[config.mk]
export PLATFORM = asap7
export DESIGN_NAME = mcdt_arbiter
export DESIGN_NICKNAME = d
export VERILOG_FILES = /design/src/rtl/mcdt_arbiter.sv
export SDC_FILE = /design/constraint.sdc
export NUM_CORES = 1
export LEC_CHECK = 0
export ABC_AREA = 1
export ABC_CLOCK_PERIOD_IN_PS = 675
export BUFFER_PORTS_ARGS = -buffer_cell BUFx2_ASAP7_75t_R
export CAP_MARGIN = 15
export CORE_ASPECT_RATIO = 1.4
export CORE_MARGIN = 2
export CORE_UTILIZATION = 30
export CORNER = BC
export DETAILED_ROUTE_END_ITERATION = 8
export HOLD_SLACK_MARGIN = 12.0
export PLACE_DENSITY = 0.61
export SLEW_MARGIN = 20
export SYNTH_ARGS = -nofsm -noshare
export SYNTH_HDL_FRONTEND = slang
export SYNTH_SLANG_ARGS = --single-unit
[constraint.sdc]
# times in ps, capacitances in fF
create_clock -name clk_i -period 675 [get_ports clk_i]
set_clock_uncertainty 10 [all_clocks]
set_input_delay 33.75 -clock clk_i [delete_from_list [all_inputs] [get_ports clk_i]]
set_output_delay 33.75 -clock clk_i [all_outputs]
set_load 1 [all_outputs]
[src/rtl/mcdt_arbiter.sv]
// mcdt_arbiter: output-side scheduler for the multi-channel data transfer path.
// Picks at most one of three channel FIFOs to pop per cycle and forwards the
// popped word one cycle later.
//
// Ports:
//   clk_i, rst_i          clock (rising edge), asynchronous active-high reset
//   chN_req_i             chN FIFO non-empty
//   chN_data_i            chN FIFO head word
//   chN_ack_o             chN FIFO pop strobe (combinational)
//   ch_en_i[2:0]          per-channel enable, bit n = chN
//   prio_mode_i           0 = round-robin with burst hold, 1 = fixed priority ch0>ch1>ch2
//   mcdt_data_o           forwarded word (zero on idle cycles)
//   mcdt_val_o            forwarded word valid
//   mcdt_id_o             source channel of the forwarded word (holds when idle)
module mcdt_arbiter #(
  parameter int unsigned DW    = 32,
  parameter int unsigned BURST = 4
) (
  input  logic          clk_i,
  input  logic          rst_i,
  input  logic          ch0_req_i,
  input  logic [DW-1:0] ch0_data_i,
  output logic          ch0_ack_o,
  input  logic          ch1_req_i,
  input  logic [DW-1:0] ch1_data_i,
  output logic          ch1_ack_o,
  input  logic          ch2_req_i,
  input  logic [DW-1:0] ch2_data_i,
  output logic          ch2_ack_o,
  input  logic [2:0]    ch_en_i,
  input  logic          prio_mode_i,
  output logic [DW-1:0] mcdt_data_o,
  output logic          mcdt_val_o,
  output logic [1:0]    mcdt_id_o
);

  localparam logic [3:0] BurstMax = 4'(BURST);

  typedef enum logic [0:0] {StIdle, StGrant} state_e;

  state_e     state_q, state_d;
  logic [1:0] owner_q, owner_d;
  logic [3:0] cnt_q, cnt_d;
  logic [1:0] ptr_q, ptr_d;

  // Bit 3 pads the vector so any 2-bit index is in range.
  logic [3:0] elig;
  assign elig = {1'b0, ch2_req_i & ch_en_i[2], ch1_req_i & ch_en_i[1], ch0_req_i & ch_en_i[0]};

  function automatic logic [1:0] next_ch(input logic [1:0] c);
    return (c == 2'd2) ? 2'd0 : c + 2'd1;
  endfunction

  // Round-robin search starting after the pointer; the pointer itself comes last.
  logic [1:0] rr_c1, rr_c2;
  logic       rr_vld;
  logic [1:0] rr_id;

  always_comb begin
    rr_c1  = next_ch(ptr_q);
    rr_c2  = next_ch(rr_c1);
    rr_vld = 1'b1;
    rr_id  = ptr_q;
    if (elig[rr_c1])      rr_id = rr_c1;
    else if (elig[rr_c2]) rr_id = rr_c2;
    else if (elig[ptr_q]) rr_id = ptr_q;
    else                  rr_vld = 1'b0;
  end

  logic       gnt_vld;
  logic [1:0] gnt_id;

  always_comb begin
    state_d = state_q;
    owner_d = owner_q;
    cnt_d   = cnt_q;
    ptr_d   = ptr_q;
    gnt_vld = 1'b0;
    gnt_id  = 2'd0;

    if (prio_mode_i) begin
      // Fixed priority keeps no burst state; a later switch to RR starts from IDLE.
      state_d = StIdle;
      cnt_d   = 4'd0;
      if (elig[0]) begin
        gnt_vld = 1'b1;
        gnt_id  = 2'd0;
      end else if (elig[1]) begin
        gnt_vld = 1'b1;
        gnt_id  = 2'd1;
      end else if (elig[2]) begin
        gnt_vld = 1'b1;
        gnt_id  = 2'd2;
      end
      if (gnt_vld) ptr_d = gnt_id;
    end else if (state_q == StGrant && elig[owner_q] && cnt_q < BurstMax) begin
      gnt_vld = 1'b1;
      gnt_id  = owner_q;
      cnt_d   = cnt_q + 4'd1;
    end else if (rr_vld) begin
      // Covers IDLE and burst end; in GRANT the pointer equals the owner.
      gnt_vld = 1'b1;
      gnt_id  = rr_id;
      state_d = StGrant;
      owner_d = rr_id;
      cnt_d   = 4'd1;
      ptr_d   = rr_id;
    end else begin
      state_d = StIdle;
      cnt_d   = 4'd0;
    end
  end

  always_ff @(posedge clk_i or posedge rst_i) begin
    if (rst_i) begin
      state_q <= StIdle;
      owner_q <= 2'd0;
      cnt_q   <= 4'd0;
      ptr_q   <= 2'd2;
    end else begin
      state_q <= state_d;
      owner_q <= owner_d;
      cnt_q   <= cnt_d;
      ptr_q   <= ptr_d;
    end
  end

  assign ch0_ack_o = gnt_vld & (gnt_id == 2'd0) & ~rst_i;
  assign ch1_ack_o = gnt_vld & (gnt_id == 2'd1) & ~rst_i;
  assign ch2_ack_o = gnt_vld & (gnt_id == 2'd2) & ~rst_i;

  logic [DW-1:0] gnt_data;

  always_comb begin
    gnt_data = '0;
    unique case (gnt_id)
      2'd0:    gnt_data = ch0_data_i;
      2'd1:    gnt_data = ch1_data_i;
      2'd2:    gnt_data = ch2_data_i;
      default: gnt_data = '0;
    endcase
  end

  always_ff @(posedge clk_i or posedge rst_i) begin
    if (rst_i) begin
      mcdt_data_o <= '0;
      mcdt_val_o  <= 1'b0;
      mcdt_id_o   <= 2'd0;
    end else if (gnt_vld) begin
      mcdt_data_o <= gnt_data;
      mcdt_val_o  <= 1'b1;
      mcdt_id_o   <= gnt_id;
    end else begin
      mcdt_data_o <= '0;
      mcdt_val_o  <= 1'b0;
    end
  end

endmodule
==> results of run 1 <==
## critical path: stages (launching register included)
cell and delay (ps):
DFFASRHQNx1 67, NAND2x2 17, NOR2x1 19, NOR2x1 13, NAND2x1 13, NOR2x2 14, NOR3x1 14, NOR2x2 67
NAND2x1 33, NOR3x1 12, BUFx2 22
## where the power goes
part / leakage (nW) / internal [mW] / total (mW) / switching, mW
combinational: 29.5 / 0.157 / 0.360 / 0.203
sequential: 4.73 / 0.135 / 0.157 / 0.0216
clock: 0.473 / 0.0205 / 0.0519 / 0.0313
## cells in the final DEF, fill, tap and decap left out, types with 7 or more instances in the layout
master         n
AO21x1         7
NAND2x1       11
TIEHIx1       43
NAND3x1       37
NOR2x1        49
AOI21x1      104
INVx1        117
OAI21x1       10
BUFx2        240
DFFASRHQNx1   43
## cell usage after synthesis, drive strengths merged (3+ instances only)
library cell  number
NAND3             37
NAND2             16
AOI21            104
INV              121
DFFASRHQN         43
BUF               27
AO21               7
AND2               3
NOR2              54
NOR3               4
OAI21             10
## final cells by class
type                    instances  area [um2]
fillers                       954       97.37
multi-input cells             241       28.08
repair buffers                246       18.24
flip-flops and latches         43       16.30
inverters                     121       5.351
well taps                     114       3.324
tie cells                      43       1.881
clock buffers                   6      0.5832
clock inverters                 1     0.07290
## through the flow
step	hold WS (ps)	power, mW	cell area (um2)	setup WS (ps)	utilization
after floorplan	27.01	0.4180	54.56	439.4	-
after global placement	28.30	0.4804	65.73	332.9	0.3839
after detailed placement	28.74	0.4865	66.11	333.4	0.3861
after CTS	13.91	0.5739	73.83	283.9	0.4313
after global routing	13.96	0.5952	73.83	266.3	0.4313
final	9.751	0.5690	73.83	281.6	0.4313
## registers in the layout (all words and copies together), names as in the netlist
register and cells:
cnt_q 3, mcdt_val_o 1, owner_q 2, state_q 1, mcdt_data_o 32, ptr_q 2
mcdt_id_o 2
## layer usage
layer / vias to the layer above / part of all wire
M1: 1812 / -
M2: 2283 / 0.33
M3: 214 / 0.51
M4: 103 / 0.069
M5: 0 / 0.098
M6: 0 / 0
M7: - / 0
## worst min path at each step
| stage | start | endpoint | depth (start not counted) |
|---|---|---|---|
| finish | rst_i | mcdt_data_o[13] | 3 |
| global route | rst_i | mcdt_data_o[13] | 3 |
| CTS | ch2_data_i[1] | mcdt_data_o[1] | 6 |
| detailed placement | mcdt_id_o[1] | mcdt_id_o[1] | 1 |
| global placement | mcdt_id_o[1] | mcdt_id_o[1] | 1 |
| floorplan | mcdt_id_o[1] | mcdt_id_o[1] | 1 |
## cells by family (layout without fill, tap and decap cells)
kind of cell,count (synthesis),count (layout)
buffers and inverters,148,374
AOI/OAI and AO/OA,123,123
and+or+nand+nor,118,118
DFF,43,43
other,1,43
## what timing repair did
item / in CTS / in global routing
setup buffers: 0 / 0
hold buffers: 97 / 0
gates resized for setup: 0 / 0
endpoints found under the hold margin: 33 / 0
==> metrics.txt, run 1 <==
maximum number of pins on one net before global-route repair=44; total via count in the routed design=approximately 4.4k; overall die width=15.20 um; result of the run=complete, no violations; M4 track demand over resource in global routing=0.01893; unique cell type count in the Yosys netlist=22; worst path arrival time=about 350 ps; nets@finish=806; fraction of the mapped netlist area in simple logic gates=0.2641; count of routing violations after the opening detailed-route iteration=52; TritonCTS clock tree=built; largest cells by area after synthesis=DFFASRHQNx1 31%, AOI21x1 23%, NAND3x1 11%, INVx1 9.7%, NOR2x1 8.1%; post-synthesis cell type with the largest combined area=DFFASRHQNx1; total negative slack for setup checks=0 ps; # DRC=0; Required @ worst endpoint=between 600 and 700 ps; clock sink count=43; portion of the post-synthesis area used by sequential elements=0.3092; HPWL after detailed placement=roughly 1200 um; post-synthesis share of cell area spent on full adders, half adders and majority gates=0; core area=171.2 um2; global-route wire length before repair=between 2000 and 2500 um; post-synthesis instance total=433; total overflow reported by the global router=0; global routing M2 resource utilization=0.1101; Max clock buf depth=2; detail-routed via count per cell=5.413; primary flip-flop cell chosen by synthesis mapping=DFFASRHQNx1; RSZ-0062 raised after global routing=false; routed length on M2=474 um; WL final=1456 um; M3 routed wirelength=737 um; die boundary height=19.68 um; Clock Tree Root=BUFx4; Global Route Usage Sum=0.05983; number of buffers added by the clock tree synthesis step=5; synthesized-area fraction occupied by ao, oa, aoi and oai cells=0.2685; Setup CP Type=flop to output port; dominant combinational cell family by area after synthesis=compound AO/OA/AOI/OAI gates; actual slew at the worst max-slew pin=~190 ps; average cell area after synthesis=0.1218 um2; # Max-Cap Violations=0; fraction of synthesized cell area in xor and xnor cells=0; Skew-Pair Late Insertion Delay=approximately 42 ps; M3 Resource Use GR=0.1295; total length of routed M4 wires=roughly 100 um; vias in the first global route=about 4.6k; layout overhead on the synthesized area=40.04%; total power density per cell area=7706 nW/um2; post-layout min period=393.4 ps; Inserted Diodes=0; Max FO, Critical Path=35; clock slew at the register clock pins of the worst setup and hold paths=18 ps; Total Die Area=around 300 um2; last weighted congestion value of the routability-driven placer=0.5502; Yosys warnings=1; io pins=143; count of final setup violators=0; detailed-router iteration count before antenna repair=4; reg2reg end=mcdt_data_o[15]; Setup crit end=ch0_ack_o; peak supply drop=0.002885 V; headroom to the max-slew limit=0.4063; number of cells in the finished layout apart from fillers=815; Critical Path Start Type=flop; level count of the clock H-tree=2; worst setup slack for register-to-register paths=340 ps; register bit count reported by yosys=43; CP endpoint kind=output port; Worst Reg-to-Reg Cells=11; reg-to-reg startpoint=ptr_q[1]; share of flip-flops with an asynchronous set or reset=1.000; Antenna Violating Nets Remaining=0; # port buffers=between 100 and 150; Min-Delay Path Class=input port to asynchronous set/reset pin; achievable clock frequency=2542 MHz; effective utilization at floorplan=0.3080; Critical Path Source=ptr_q[1]; number of placed cells counting well taps=711; combined area of all synthesized cells=52.72 um2; share of the clock period used by the worst path=0.5829; hold violation total from the final report=0; total leakage power=34.69 nW; share of final-layout standard cells stronger than drive strength 1=0.3866; grt peak-use layer=M3; routed wirelength normalized by instance count=1.787 um; number of placement rows=57; Slew Viols, Final=0; area fraction of the dominant cell type after synthesis=0.3092
Power figures use the tool's default switching activity.
==> inputs of run 2 (changes only) <==
--- a/config.mk
+++ b/config.mk
@@ -6,7 +6,7 @@
 export NUM_CORES = 1
 export LEC_CHECK = 0
 export ABC_AREA = 1
-export ABC_CLOCK_PERIOD_IN_PS = 675
+export ABC_CLOCK_PERIOD_IN_PS = 340
 export BUFFER_PORTS_ARGS = -buffer_cell BUFx2_ASAP7_75t_R
 export CAP_MARGIN = 15
 export CORE_ASPECT_RATIO = 1.4
@@ -15,7 +15,7 @@
 export CORNER = BC
 export DETAILED_ROUTE_END_ITERATION = 8
 export HOLD_SLACK_MARGIN = 12.0
-export PLACE_DENSITY = 0.61
+export PLACE_DENSITY = 0.62
 export SLEW_MARGIN = 20
 export SYNTH_ARGS = -nofsm -noshare
 export SYNTH_HDL_FRONTEND = slang
==> constraint.sdc (replaced) <==
# times in ps, capacitances in fF
create_clock -name clk_i -period 340 [get_ports clk_i]
set_clock_uncertainty 10 [all_clocks]
set_input_delay 17 -clock clk_i [delete_from_list [all_inputs] [get_ports clk_i]]
set_output_delay 17 -clock clk_i [all_outputs]
set_load 1 [all_outputs]
==> run 2 against run 1 <==
  * Global-route usage grew 0.21 points
  * Sequential share of layout area shrank 3.3 points
  * Worst setup slack lost 270 ps
  * Register-to-register slack lost 310 ps
  * Clock-buffer cell count shrank 1
  * First-iteration DRC count grew 27%
  * Final area grew 17%
  * Non-clock buffer count grew 173
  * Hold slack lost 0.082 ps
  * Die area is the same
  * Sequential power grew 92%
==> metrics.txt, run 2 (same netlist as run 1, synthesis figures left out) <==
share of final-layout standard cells stronger than drive strength 1=0.5086; clock sink count=43; cell depth of the worst hold path=7; # port buffers=~140; final instance area=about 87 um2; io pins=143; number of buffers added by the clock tree synthesis step=5; detail-routed via count per cell=5.338; number of placement rows=57; post-layout min period=325.6 ps; flip-flop count of the largest register after layout=32; Critical Path Start Type=flop; hold violation total from the final report=0; layout overhead on the synthesized area=64.55%; maximum number of pins on one net before global-route repair=31; Top reg by flops=mcdt_data_o; nets@finish=979; achievable clock frequency=3071 MHz; leading cell type in the layout, fill and taps excluded=BUFx2; Global Route Usage Sum=0.06196; total power density per cell area=15040 nW/um2; Clock Tree Root=BUFx4; routed wirelength normalized by instance count=~1.7 um; Inserted Diodes=0; share of the clock period used by the worst path=0.9576; RSZ-0062 raised after global routing=false; total via count in the routed design=around 5.3k; total leakage power=44.28 nW; detailed-router iteration count before antenna repair=6; overall die width=15.20 um; TritonCTS clock tree=built; Max clock buf depth=2; clock slew at the register clock pins of the worst setup and hold paths=22 ps; Skew-Pair Late Insertion Delay=44 ps; # Max-Cap Violations=0; last weighted congestion value of the routability-driven placer=~0.54; vias in the first global route=4884; count of final setup violators=0; result of the run=complete, no violations; Required @ worst endpoint=between 300 and 400 ps; headroom to the max-slew limit=0.7020; largest registers=mcdt_data_o (32), cnt_q (3); total negative slack for setup checks=0 ps; fill cell count=about 850; post-placement cell area=66.69 um2; WL final=1652 um; Min Hold Slack=9.669 ps; die boundary height=19.68 um; # DRC=0; peak supply drop=0.005810 V; footprint of the multi-input gates=around 28 um2; global-route wire length before repair=about 2400 um; most frequent cells in the layout=402 x BUFx2, 117 x INVx1, 104 x AOI21x1, 49 x NOR2x1; actual slew at the worst max-slew pin=95.37 ps; Slew Viols, Final=0; total overflow reported by the global router=0; Max FO, Critical Path=12; effective utilization at floorplan=0.3080; worst path arrival time=299 ps; Worst Reg-to-Reg Cells=12; core area=171.2 um2; Setup CP Type=flop to output port; combined flip-flop and latch cell area=16.30 um2; CP endpoint kind=output port; HPWL after detailed placement=between 1000 and 1500 um; Antenna Violating Nets Remaining=0; count of routing violations after the opening detailed-route iteration=66; Min-Delay Path Class=input port to flop; Total Die Area=roughly 300 um2; level count of the clock H-tree=2
## run 2: cell types whose count changed in the layout (fill, tap and decap cells not counted), sizes merged
cell,previous run,this run
INV,122,124
BUF,252,424
## run 2: report_power, final
part           internal (mW)  leakage (nW)  switching [mW]
clock                 0.0418         0.593          0.0740
sequential             0.268          4.73          0.0347
combinational          0.428          39.0           0.458
total                  0.738          44.3           0.567
## run 2: routing by layer
| layer | wire length, um | share of wire | track usage | vias to the layer above |
|---|---|---|---|---|
| M5 | 141 | 0.085 | 0.03177 | 0 |
| M7 | 0 | 0 | 0 | - |
| M3 | 852 | 0.52 | 0.1358 | 289 |
| M6 | 0 | 0 | 0 | 0 |
| M2 | 518 | 0.31 | 0.1147 | 2730 |
| M1 | - | - | - | 2159 |
| M4 | 140 | 0.085 | 0.01840 | 101 |
## run 2: cell type report
class | instances | share of cell area
clock inverter | 3 | 0.003193
timing repair buffer | 419 | 0.3576
sequential | 43 | 0.1879
clock buffer | 5 | 0.005882
tie | 43 | 0.02168
tap | 114 | 0.03832
inverter | 121 | 0.06168
multi-input combinational | 241 | 0.3237
## run 2: worst max-delay path, cell delays in order, from the launching register on
cell         delay [ps]
DFFASRHQNx1          68
INVx2                17
OAI21x1              14
NAND2x1              13
OAI21x1              20
NOR2x2               17
AOI21x1              37
BUFx3                38
NOR2x1               11
BUFx2                16
## run 2: stage by stage
step	instances	setup WS, ps	power (mW)	util
3_3_place_gp	718	60.46	0.9461	0.3895
5_1_grt	989	3.249	1.361	0.5067
6_report	989	14.42	1.305	0.5067
4_1_cts	873	6.012	1.191	0.4567
2_1_floorplan	475	114.9	0.8299	-
3_5_place_dp	718	56.42	0.9528	0.3895
## run 2: final timing paths
kind                                from        endpoint  slack, ps
hold reg to reg             mcdt_id_o[1]    mcdt_id_o[1]         29
max in group asynchronous          rst_i        ptr_q[1]        238
setup reg to reg              owner_q[0]  mcdt_data_o[4]         26
setup / recovery              owner_q[0]       ch2_ack_o         14
hold / removal             ch1_data_i[6]  mcdt_data_o[6]         10
min in group asynchronous          rst_i  mcdt_data_o[1]         15
## run 2: timing repair
action	in CTS	in global routing
endpoints found under the hold margin	50	29
setup endpoints to repair	0	1
setup buffers	0	3
hold buffers	147	113
resized for setup	0	0
